<file path="config.mk">
export PLATFORM = asap7
export DESIGN_NAME = sample_ser_tx
export DESIGN_NICKNAME = d
export VERILOG_FILES = /design/src/rtl/sample_ser_tx_pkg.sv /design/src/rtl/sample_ser_tx_fifo.sv /design/src/rtl/sample_ser_tx.sv
export SDC_FILE = /design/constraint.sdc
export NUM_CORES = 1
export LEC_CHECK = 0
export ABC_AREA = 1
export BUFFER_PORTS_ARGS = -buffer_cell BUFx2_ASAP7_75t_R
export CORE_MARGIN = 1
export CORE_UTILIZATION = 45
export CORNER = WC
export DETAILED_ROUTE_END_ITERATION = 10
export HOLD_SLACK_MARGIN = 3.0
export REMOVE_ABC_BUFFERS = 1
export SLEW_MARGIN = 20
export SYNTH_ARGS = -nofsm -noshare
export SYNTH_HDL_FRONTEND = slang
export SYNTH_SLANG_ARGS = --single-unit
</file>
<file path="constraint.sdc">
# times in ps, capacitances in fF
create_clock -name clk -period 620 [get_ports clk]
set_input_delay 62 -clock clk [delete_from_list [all_inputs] [get_ports clk]]
set_output_delay 62 -clock clk [all_outputs]
set_load 1 [all_outputs]
</file>
<file path="src/rtl/sample_ser_tx_pkg.sv">
// Shared types and defaults for the sample serializer and its neighbours in the decimation chain.
package sample_ser_tx_pkg;

  typedef enum logic [1:0] {
    ST_IDLE  = 2'd0,
    ST_SHIFT = 2'd1,
    ST_GAP   = 2'd2
  } ser_state_e;

  localparam int unsigned DEF_WIDTH = 16;
  localparam int unsigned DEF_DEPTH = 4;
  localparam int unsigned DEF_DIV   = 4;

  function automatic int unsigned lvl_width(input int unsigned depth);
    return $clog2(depth + 1);
  endfunction

endpackage

</file>
<file path="src/rtl/sample_ser_tx_fifo.sv">
// Single-clock sample FIFO; occupancy is tracked separately from the pointers.
module sample_fifo
  import sample_ser_tx_pkg::*;
#(
  parameter int unsigned WIDTH = DEF_WIDTH,
  parameter int unsigned DEPTH = DEF_DEPTH
) (
  input  logic                        clk_i,
  input  logic                        rstx_i,
  input  logic                        clr_i,
  input  logic                        push_i,
  input  logic                        pop_i,
  input  logic [WIDTH-1:0]            data_i,
  output logic [WIDTH-1:0]            data_o,
  output logic [lvl_width(DEPTH)-1:0] level_o,
  output logic                        full_o,
  output logic                        empty_o
);

  localparam int unsigned AW = $clog2(DEPTH);
  localparam int unsigned LW = lvl_width(DEPTH);

  logic [WIDTH-1:0] mem_q [DEPTH];
  logic [AW-1:0]    wr_ptr_q, wr_ptr_d;
  logic [AW-1:0]    rd_ptr_q, rd_ptr_d;
  logic [LW-1:0]    level_q, level_d;
  logic             do_push, do_pop;

  assign full_o  = (level_q == LW'(DEPTH));
  assign empty_o = (level_q == '0);
  assign do_pop  = pop_i && !empty_o;
  // When full, a same-cycle pop frees exactly the slot this push lands in
  assign do_push = push_i && (!full_o || do_pop);
  assign data_o  = mem_q[rd_ptr_q];
  assign level_o = level_q;

  always_comb begin
    wr_ptr_d = wr_ptr_q;
    rd_ptr_d = rd_ptr_q;
    level_d  = level_q;
    if (do_push) wr_ptr_d = wr_ptr_q + AW'(1);
    if (do_pop)  rd_ptr_d = rd_ptr_q + AW'(1);
    case ({do_push, do_pop})
      2'b10:   level_d = level_q + LW'(1);
      2'b01:   level_d = level_q - LW'(1);
      default: level_d = level_q;
    endcase
  end

  always_ff @(posedge clk_i) begin
    if (!rstx_i || clr_i) begin
      wr_ptr_q <= '0;
      rd_ptr_q <= '0;
      level_q  <= '0;
    end else begin
      wr_ptr_q <= wr_ptr_d;
      rd_ptr_q <= rd_ptr_d;
      level_q  <= level_d;
    end
  end

  always_ff @(posedge clk_i) begin
    if (do_push) mem_q[wr_ptr_q] <= data_i;
  end

endmodule

</file>
<file path="src/rtl/sample_ser_tx.sv">
// Serializes buffered samples onto a framed 3-wire link (sclk/fs/sd), MSB first,
// with a fixed idle gap after every word and a sticky overflow flag.
module sample_ser_tx
  import sample_ser_tx_pkg::*;
#(
  parameter int unsigned WIDTH    = DEF_WIDTH,
  parameter int unsigned DEPTH    = DEF_DEPTH,
  parameter int unsigned DIV      = DEF_DIV,
  parameter int unsigned GAP_BITS = 1
) (
  input  logic                        clk,
  input  logic                        rstx,
  input  logic                        clear,
  input  logic                        enable,
  input  logic                        in_valid,
  input  logic [WIDTH-1:0]            in_data,
  output logic                        sclk_out,
  output logic                        fs_out,
  output logic                        sd_out,
  output logic                        busy,
  output logic [lvl_width(DEPTH)-1:0] level,
  output logic                        overflow
);

  localparam int unsigned PW = $clog2(2 * DIV);
  localparam int unsigned BW = $clog2(WIDTH);
  localparam int unsigned GW = $clog2(GAP_BITS + 1);

  ser_state_e       state_q, state_d;
  logic [PW-1:0]    phase_q, phase_d;
  logic [BW-1:0]    bit_q, bit_d;
  logic [GW-1:0]    gap_q, gap_d;
  logic [WIDTH-1:0] sh_q, sh_d;
  logic             sclk_q, fs_q, sd_q, busy_q, ovf_q;

  logic             pop;
  logic             period_end;
  logic             start_ok;
  logic [WIDTH-1:0] fifo_data;
  logic             fifo_full, fifo_empty;

  sample_fifo #(
    .WIDTH (WIDTH),
    .DEPTH (DEPTH)
  ) u_fifo (
    .clk_i   (clk),
    .rstx_i  (rstx),
    .clr_i   (clear),
    .push_i  (in_valid),
    .pop_i   (pop),
    .data_i  (in_data),
    .data_o  (fifo_data),
    .level_o (level),
    .full_o  (fifo_full),
    .empty_o (fifo_empty)
  );

  assign period_end = (phase_q == PW'(2 * DIV - 1));
  assign start_ok   = enable && !fifo_empty;

  always_comb begin
    state_d = state_q;
    phase_d = phase_q;
    bit_d   = bit_q;
    gap_d   = gap_q;
    sh_d    = sh_q;
    pop     = 1'b0;
    case (state_q)
      ST_IDLE: begin
        if (start_ok) begin
          pop     = 1'b1;
          state_d = ST_SHIFT;
          sh_d    = fifo_data;
          bit_d   = BW'(WIDTH - 1);
          phase_d = '0;
        end
      end
      ST_SHIFT: begin
        phase_d = period_end ? '0 : phase_q + PW'(1);
        if (period_end) begin
          if (bit_q == '0) begin
            state_d = ST_GAP;
            gap_d   = GW'(GAP_BITS - 1);
            sh_d    = '0;
          end else begin
            bit_d = bit_q - BW'(1);
            sh_d  = {sh_q[WIDTH-2:0], 1'b0};
          end
        end
      end
      ST_GAP: begin
        phase_d = period_end ? '0 : phase_q + PW'(1);
        if (period_end) begin
          if (gap_q != '0) begin
            gap_d = gap_q - GW'(1);
          end else if (start_ok) begin
            // Chain straight into the next word so frames stay back-to-back
            pop     = 1'b1;
            state_d = ST_SHIFT;
            sh_d    = fifo_data;
            bit_d   = BW'(WIDTH - 1);
          end else begin
            state_d = ST_IDLE;
          end
        end
      end
      default: begin
        state_d = ST_IDLE;
        phase_d = '0;
      end
    endcase
  end

  // Link outputs are registered from next-state values so they change with the state
  always_ff @(posedge clk) begin
    if (!rstx || clear) begin
      state_q <= ST_IDLE;
      phase_q <= '0;
      bit_q   <= '0;
      gap_q   <= '0;
      sh_q    <= '0;
      sclk_q  <= 1'b0;
      fs_q    <= 1'b0;
      sd_q    <= 1'b0;
      busy_q  <= 1'b0;
      ovf_q   <= 1'b0;
    end else begin
      state_q <= state_d;
      phase_q <= phase_d;
      bit_q   <= bit_d;
      gap_q   <= gap_d;
      sh_q    <= sh_d;
      sclk_q  <= (state_d != ST_IDLE) && (phase_d >= PW'(DIV));
      fs_q    <= (state_d == ST_SHIFT) && (bit_d == BW'(WIDTH - 1));
      sd_q    <= (state_d == ST_SHIFT) && sh_d[WIDTH-1];
      busy_q  <= (state_d != ST_IDLE);
      if (in_valid && fifo_full && !pop) ovf_q <= 1'b1;
    end
  end

  assign sclk_out = sclk_q;
  assign fs_out   = fs_q;
  assign sd_out   = sd_q;
  assign busy     = busy_q;
  assign overflow = ovf_q;

endmodule

</file>
==> impl_metrics.json, run 1 <==
{
  "outcome": "completed",
  "drtIter0Drc": 103,
  "hold_class": "primary input to flop",
  "synth_top_area_share": 0.3819,
  "cp_max_fo": 16,
  "cp.required_ps": 696,
  "synth_flop_cell": "DFFHQNx1",
  "r2r_cells": 9,
  "p_seq_frac": 0.520,
  "coreArea_um2": 170.8,
  "p_int_mw": 0.2517,
  "seq_area_frac_synth": 0.3819,
  "post-synth-top-area-cell": "DFFHQNx1",
  "initial_core_util": 0.4606,
  "hpwl_mm": 1.023,
  "synth_cells": 647,
  "cts_max_path_buffers": 2,
  "drt_wl_total_mm": 1.456,
  "hold_buffers": 2,
  "p_leak_nw": 1005,
  "vdd_drop_max_uv": 1402,
  "grt_pass1_wl_mm": 2.349,
  "max_slew_margin": 0.3060,
  "drt-pass1-iter-count": 4,
  "postCtsSetupBuffers": 0,
  "synth_warnings": 1,
  "nFillCells": 897,
  "fmax_mhz": 1930,
  "async_flop_share": 0,
  "dieArea_um2": 231.6,
  "startpoint": "u_fifo.level_o[0]",
  "combPwrFrac": 0.200,
  "avgRoutedWirePerCell_um": 1.893,
  "m4_usage": 0.02405,
  "numClockSinks": 103,
  "min_from": "in_data[5]",
  "netlist-cell-type-count": 29,
  "worst-path-stages": 9,
  "worst_pin_slew_ps": 222.1,
  "clockPowerShare": 0.281,
  "grt_overflow_total": 0,
  "setup_tns_ps": 0,
  "finalHoldViolCount": 0,
  "busiest_layer": "M2",
  "grt_pass1_vias": 4794,
  "critPathMaxStageDelay_ps": 109,
  "worstReg2RegEnd": "u_fifo.mem_q[0][8]",
  "cellPowerDensity_nw_per_um2": 4217,
  "cpMostUsedCell": "NAND2x2",
  "synthTopCellsByCount": "OAI21x1, AO21x1, INVx1",
  "via_count": 5286,
  "multi_input_area_um2": 40.18,
  "fin_cells": 769,
  "place_ws_ps": 109.9,
  "setup_ws_ps": 101.9,
  "synth_area_um2": 78.65,
  "switchingPower_mw": 0.1031,
  "register_area_um2": 30.05,
  "avgViaCountPerCell": 6.874,
  "cap_violations": 0,
  "clk_latency_ps": 101,
  "antenna_cells": 0,
  "reg2reg_setup_slack_ps": 102,
  "grtUsagem2": 0.1897,
  "setup_viol": 0,
  "synth_area_leaders": "DFFHQNx1, OAI21x1, AO21x1, INVx1, NAND2x1",
  "synthToLayoutAreaGrowth_pct": 7.285,
  "cts.htree.levels": 3,
  "clockRootBuffer": "BUFx4",
  "worst-setup-path-type": "flop to flop",
  "avgSynthCellArea_um2": 0.1216,
  "crit_family": "simple AND/OR/NAND/NOR gates",
  "min_period_over_period": 0.8357,
  "crit_path_cell_trace": "NAND2x2, OAI21x1, INVx3, NAND2x2, NAND2x2, INVx2, OR3x1, BUFx6f, OAI21x1",
  "ant_nets": 0,
  "gr-usage-m3": 0.1581,
  "cts_tree": "done",
  "rsz0062_at_grt": "no",
  "swShare": 0.2897,
  "drv_slew": 0,
  "yosysMostFrequentCell": "OAI21x1",
  "clk_pin_slew_ps": 50,
  "numPortBuffers": 28,
  "crit_path_top_delay_cell": "DFFHQNx1",
  "cts_resized": 0,
  "nets": 689,
  "drive_gt1_frac": 0.1694,
  "gp_congestion": 0.5470,
  "grt_use_total": 0.08018,
  "finalWorstPathRequiredPeriod_ps": 518.1,
  "cp-end-kind": "flop",
  "cts_buffers": 9,
  "die_h_um": 15.22,
  "place_inst": 744,
  "cp.arrival_ps": 594,
  "drc_errors": 0,
  "crit_path_end": "u_fifo.mem_q[0][8]",
  "fp-row-count": 48,
  "ios": 29,
  "synth_seq_cells": 103,
  "path_buf_inv": 3,
  "grt_max_degree": 36,
  "r2r-start": "u_fifo.level_o[0]",
  "cp-start-kind": "flop",
  "skew_ps": 8.845,
  "die_w_um": 15.22
}
==> routing by layer <==
layer / part of all wire / wire, µm
M5: 0.023 / 33
M4: 0.060 / 88
M7: 0 / 0
M3: 0.49 / 720
M6: 0 / 0
M2: 0.42 / 613
==> stage by stage <==
step / cell area [µm²] / utilization / power [mW] / hold slack (ps)
2_1_floorplan: 75.39 / - / 0.2525 / 87.87
3_3_place_gp: 81.31 / 0.4762 / 0.2614 / 89.17
3_5_place_dp: 81.31 / 0.4762 / 0.2625 / 89.74
4_1_cts: 83.78 / 0.4906 / 0.3575 / 3.220
5_1_grt: 84.37 / 0.4941 / 0.3672 / 3.258
6_report: 84.37 / 0.4941 / 0.3558 / 7.534
==> state kept, by name, indices dropped and copies added (netlist names), 2 cells and up, named ones only <==
name and cells:
bit_q 4, phase_q 3, sh_q 16, state_q 2, u_fifo.level_o 3, u_fifo.mem_q 64
u_fifo.rd_ptr_q 2, u_fifo.wr_ptr_q 2
==> worst min-delay path by stage <==
stage / to / slack (ps) / cells after the start
2_1_floorplan: u_fifo.mem_q[0][0] / 88 / 3
3_3_place_gp: u_fifo.mem_q[1][4] / 89 / 3
3_5_place_dp: u_fifo.mem_q[1][8] / 90 / 3
4_1_cts: u_fifo.mem_q[1][10] / 3 / 3
5_1_grt: u_fifo.mem_q[3][5] / 3 / 3
6_report: u_fifo.mem_q[1][5] / 8 / 3
==> kinds of logic after synthesis <==
group / share of synthesized area
compound gates: 0.3966
xor+xnor: 0.002039
buf+inv: 0.1072
flops: 0.3819
simple gates: 0.1123
==> area by class of cell <==
type / instances / share of cell area
Clock inverter: 3 / 0.006739
Inverter: 116 / 0.06134
Multi-Input combinational cell: 388 / 0.4762
Timing Repair Buffer: 50 / 0.04562
Clock buffer: 13 / 0.02074
Sequential cell: 103 / 0.3561
Tap cell: 96 / 0.03318
==> power groups by stage <==
stage | clock [mW] | sequential [mW] | combinational, mW
final | 0.0999 | 0.185 | 0.0710
after global placement | 0 | 0.192 | 0.0697
after detailed placement | 0 | 0.192 | 0.0706
after floorplan | 0 | 0.192 | 0.0608
after global routing | 0.106 | 0.186 | 0.0757
after CTS | 0.102 | 0.185 | 0.0709
==> placed cells by master, fill, tap and decap left out, types with 4 or more instances in the layout <==
cell,synthesis,layout
OR3x1,4,4
INVx1,111,111
NAND2x2,6,6
NAND2x1,36,36
AO21x1,117,117
DFFHQNx1,103,102
AND3x1,8,8
NOR2x1,15,15
OAI21x1,134,134
AOI21x1,25,25
OA21x2,16,16
AND2x2,13,13
BUFx4,0,9
BUFx2,29,47
==> worst reg2reg max path, stage by stage, from the launching register on <==
cell and delay (ps):
DFFHQNx1 109, NAND2x2 38, OAI21x1 27, INVx3 40, NAND2x2 36, NAND2x2 46
INVx2 24, OR3x1 93, BUFx6f 60, OAI21x1 22
(Power assumes the default switching activity.)
==> run 2, diff against run 1 <==
clock period = 490 ps   (was 620 ps; I/O delays follow)
==> run 2 against run 1 <==
  * Sequential power increased by 26%
  * Via count increased by 0.89%
  * Cell count increased by 2.3%
  * Total power increased by 22%
  * Core utilization increased by 0.65 points
  * Critical path depth unchanged
==> impl_metrics.json, run 2 (synthesis gave the netlist of run 1 again) <==
{
  "grt_pass1_vias": 5078,
  "fmax_mhz": 2181,
  "final_cell_mix": "OAI21x1, AO21x1, INVx1",
  "nets": 707,
  "regMostFlops": "u_fifo.mem_q",
  "hold_end": "u_fifo.mem_q[3][10]",
  "die_w_um": 15.22,
  "worstReg2RegEnd": "u_fifo.mem_q[2][3]",
  "outcome": "completed",
  "synthToLayoutAreaGrowth_pct": 8.694,
  "final_cell_area_um2": 85.48,
  "cts_buffers": 9,
  "p_leak_nw": 1028,
  "min_path_cells": 4,
  "register_area_um2": 30.05,
  "cts_resized": 0,
  "grt_pass1_wl_mm": 2.417,
  "multi_input_area_um2": 40.18,
  "skew_ps": 8.625,
  "worst-setup-path-type": "flop to flop",
  "postCtsSetupBuffers": 0,
  "via_count": 5333,
  "rsz0062_at_grt": "no",
  "clk_pin_slew_ps": 48,
  "ios": 29,
  "nFillCells": 914,
  "dieArea_um2": 231.6,
  "min_period_over_period": 0.9357,
  "fin_util": 0.5006,
  "drc_errors": 0,
  "worst_pin_slew_ps": 167.6,
  "reg.largest.list": "u_fifo.mem_q (64), sh_q (16), bit_q (4)",
  "cp_max_fo": 16,
  "cts_max_path_buffers": 2,
  "vdd_drop_max_uv": 1913,
  "cts_tree": "done",
  "hold_buffers": 16,
  "r2r_cells": 9,
  "post_dp_cell_area_um2": 82.19,
  "hold_class": "primary input to flop",
  "drt-pass1-iter-count": 2,
  "avgRoutedWirePerCell_um": 1.874,
  "initial_core_util": 0.4606,
  "drt_wl_total_mm": 1.475,
  "max_slew_margin": 0.4762,
  "cellPowerDensity_nw_per_um2": 5088,
  "finalWorstPathRequiredPeriod_ps": 458.5,
  "cp.required_ps": 566,
  "grt_max_degree": 36,
  "largest_reg_flops": 64,
  "hpwl_mm": 1.004,
  "fp-row-count": 48,
  "drive_gt1_frac": 0.1910,
  "r2r-start": "phase_q[0]",
  "reg2reg_setup_slack_ps": 31,
  "cts.htree.levels": 3,
  "die_h_um": 15.22,
  "cp-end-kind": "flop",
  "coreArea_um2": 170.8,
  "setup_viol": 0,
  "drtIter0Drc": 104,
  "avgViaCountPerCell": 6.776,
  "gp_congestion": 0.5492,
  "clk_latency_ps": 101,
  "cp-start-kind": "flop",
  "grt_use_total": 0.08210,
  "cp.arrival_ps": 535,
  "numClockSinks": 103,
  "antenna_cells": 0,
  "grt_overflow_total": 0,
  "numPortBuffers": 28,
  "min_from": "in_data[10]",
  "drv_slew": 0,
  "ant_nets": 0,
  "p_total_mw": 0.4349,
  "cap_violations": 0,
  "clockRootBuffer": "BUFx4",
  "layout_commonest_cell": "OAI21x1",
  "finalHoldViolCount": 0
}
## run 2: cell types whose count changed in the layout (fill, tap and decap cells not counted), sizes merged
| cell | delta |
|---|---|
| BUF | +17 |
| INV | +1 |
## run 2: where the power goes
group / switching, mW / internal [mW] / total, mW
registers: 0.00657 / 0.227 / 0.234
logic: 0.0553 / 0.0356 / 0.0917
clock network: 0.0699 / 0.0396 / 0.110
## run 2: critical path: stages (launching register included)
cell	delay (ps)
DFFHQNx1	111
NOR2x2	37
NAND2x2	37
AOI21x1	32
NAND2x2	28
NAND2x2	31
NAND3x2	29
BUFx3	73
OAI21x1	32
OAI21x1	17
## run 2: cell type report
type | instances | share of cell area
clock buffer | 12 | 0.01484
clock inverter | 4 | 0.007675
inverter | 116 | 0.06055
multi-input combinational | 388 | 0.4701
sequential | 103 | 0.3515
tap | 96 | 0.03275
timing repair buffer | 68 | 0.06260
## run 2: how the worst max path moves through the flow
| stage | to | slack [ps] | startpoint |
|---|---|---|---|
| 2_1_floorplan | u_fifo.mem_q[1][0] | -214 | u_fifo.wr_ptr_q[1] |
| 6_report | u_fifo.mem_q[2][3] | 31 | phase_q[0] |
| 3_5_place_dp | u_fifo.mem_q[3][4] | 38 | phase_q[0] |
| 5_1_grt | u_fifo.mem_q[3][4] | 10 | phase_q[0] |
| 4_1_cts | u_fifo.mem_q[3][4] | 32 | phase_q[0] |
| 3_3_place_gp | u_fifo.mem_q[3][4] | 49 | phase_q[0] |
## run 2: layer usage
layer  global-route usage  wire (µm)
M7                      0          0
M3                 0.1704        742
M2                 0.1871        626
M6                      0          0
M4                0.02095         77
M5                0.01930         29
## run 2: metrics by stage
step	setup WS, ps	std cells	hold slack, ps	setup TNS, ps
after floorplan	-213.8	607	76.38	-10765
after global placement	49.37	753	88.88	0
after detailed placement	37.85	753	89.66	0
after CTS	31.62	785	15.08	0
after global routing	9.720	787	12.19	0
final	31.49	787	18.08	0
==> run 3, diff against run 2 <==
CTS_BUF_LIST = BUFx8_ASAP7_75t_R   (was default)
PLACE_DENSITY = 0.72   (was default)
==> run 3 against run 2 <==
  * Cell area fell by 0.67%
  * Maximum frequency rose by 1.3%
  * Routed wire length fell by 3.1%
  * Sequential power barely moved
  * Total power rose by 5.6%
  * Cell count fell by 2.2%
  * Register-to-register slack improved by 6 ps
  * Clock power rose by 22%
  * Sequential share of layout area rose by 0.24 points
  * Core utilization fell by 0.33 points
  * Critical path type unchanged
  * Largest power group unchanged
==> impl_metrics.json, run 3 (synthesis gave the netlist of run 1 again) <==
{
  "gp_congestion": 0.5369,
  "grt_use_total": 0.07982,
  "coreArea_um2": 170.8,
  "grt_overflow_total": 0,
  "ant_nets": 0,
  "grt_pass1_wl_mm": 2.370,
  "drt_wl_total_mm": 1.430,
  "ios": 29,
  "fmax_mhz": 2209,
  "cts_tree": "done",
  "numPortBuffers": 28,
  "drtIter0Drc": 66,
  "setup_ws_ps": 37.39,
  "fp-row-count": 48,
  "hpwl_um": 992.9,
  "fin_hold_ws_ps": 16.45,
  "drv_slew": 0,
  "cts.htree.levels": 3,
  "grt_pass1_vias": 5079,
  "vdd_drop_max_uv": 2170,
  "antenna_cells": 0,
  "r2r_cells": 9,
  "finalHoldViolCount": 0,
  "min_period_over_period": 0.9237,
  "hold_buffers": 0,
  "fin_util": 0.4973,
  "drt-pass1-iter-count": 4,
  "gr-usage-m3": 0.1728,
  "grtUsagem2": 0.1714,
  "cellPowerDensity_nw_per_um2": 5406,
  "cap_violations": 0,
  "cts_resized": 0,
  "r2r-start": "phase_q[1]",
  "worst-setup-path-type": "flop to flop",
  "dieArea_um2": 231.6,
  "cp.arrival_ps": 509,
  "initial_core_util": 0.4606,
  "nets": 690,
  "worst_pin_slew_ps": 183.7,
  "m4_usage": 0.02061,
  "final_cell_mix": "OAI21x1, AO21x1, INVx1",
  "outcome": "completed",
  "die_w_um": 15.22,
  "cp-end-kind": "flop",
  "clk_pin_slew_ps": 31,
  "max_slew_margin": 0.4258,
  "min_from": "in_data[15]",
  "min_path_cells": 3,
  "die_h_um": 15.22,
  "reg2reg_setup_slack_ps": 37,
  "clockRootBuffer": "BUFx8",
  "avgRoutedWirePerCell_um": 1.857,
  "avgViaCountPerCell": 6.892,
  "cp.required_ps": 547,
  "p_leak_nw": 1021,
  "busiest_layer": "M3",
  "drc_errors": 0,
  "reg.largest.list": "u_fifo.mem_q (64), sh_q (16), bit_q (4)",
  "skew_ps": 7.064,
  "cp-start-kind": "flop",
  "synthToLayoutAreaGrowth_pct": 7.971,
  "drive_gt1_frac": 0.1706,
  "place_ws_ps": 42.13,
  "regMostFlops": "u_fifo.mem_q",
  "cp_max_fo": 16,
  "via_count": 5307,
  "rsz0062_at_grt": "no",
  "layout_commonest_cell": "OAI21x1",
  "cts_buffers": 9,
  "postCtsSetupBuffers": 0,
  "clk_latency_ps": 82,
  "hold_end": "u_fifo.mem_q[0][15]",
  "numClockSinks": 103,
  "hold_class": "primary input to flop",
  "cts_max_path_buffers": 2,
  "worstReg2RegEnd": "u_fifo.mem_q[1][12]",
  "setup_viol": 0,
  "largest_reg_flops": 64,
  "finalWorstPathRequiredPeriod_ps": 452.6,
  "p_total_mw": 0.4591,
  "grt_max_degree": 32
}
run 3: cell type report:
class / count / area [µm²]
fillers: 861 / 85.85
flip-flops and latches: 103 / 30.05
clock inverters: 6 / 0.9769
inverters: 116 / 5.176
clock buffers: 10 / 1.750
multi-input cells: 388 / 40.18
repair buffers: 51 / 3.980
well taps: 96 / 2.799
run 3: metrics by stage:
| stage | cell area (µm²) | setup TNS, ps | cells |
|---|---|---|---|
| floorplan | 75.39 | -10765 | 607 |
| global placement | 81.95 | 0 | 752 |
| detailed placement | 81.95 | 0 | 752 |
| CTS | 84.68 | 0 | 768 |
| global route | 84.91 | 0 | 770 |
| finish | 84.91 | 0 | 770 |
run 3: layer usage:
| layer | wire, µm | part of all wire |
|---|---|---|
| M2 | 547 | 0.38 |
| M3 | 751 | 0.53 |
| M4 | 97 | 0.068 |
| M5 | 34 | 0.024 |
| M6 | 0 | 0 |
| M7 | 0 | 0 |
run 3: worst max path at each step:
stage,from,to,slack (ps),cells after the start
floorplan,u_fifo.wr_ptr_q[1],u_fifo.mem_q[1][0],-214,3
global placement,phase_q[1],u_fifo.mem_q[1][8],51,9
detailed placement,phase_q[1],u_fifo.mem_q[1][12],42,9
CTS,phase_q[0],u_fifo.mem_q[2][5],38,9
global route,phase_q[2],u_fifo.mem_q[0][11],20,9
finish,phase_q[1],u_fifo.mem_q[1][12],37,9
run 3: power by group:
| part | leakage, nW | total (mW) | internal (mW) | switching [mW] |
|---|---|---|---|---|
| Combinational | 696 | 0.0897 | 0.0342 | 0.0548 |
| Clock | 44.0 | 0.134 | 0.0608 | 0.0734 |
| Sequential | 281 | 0.235 | 0.228 | 0.00664 |
run 3: critical path, cell delays in order (launching register included):
cell and delay (ps):
DFFHQNx1 106, NOR2x2 30, NAND2x2 29, AOI21x1 35
NAND2x2 24, NAND2x2 41, INVx2 25, OR3x1 44
BUFx3 57, OAI21x1 28
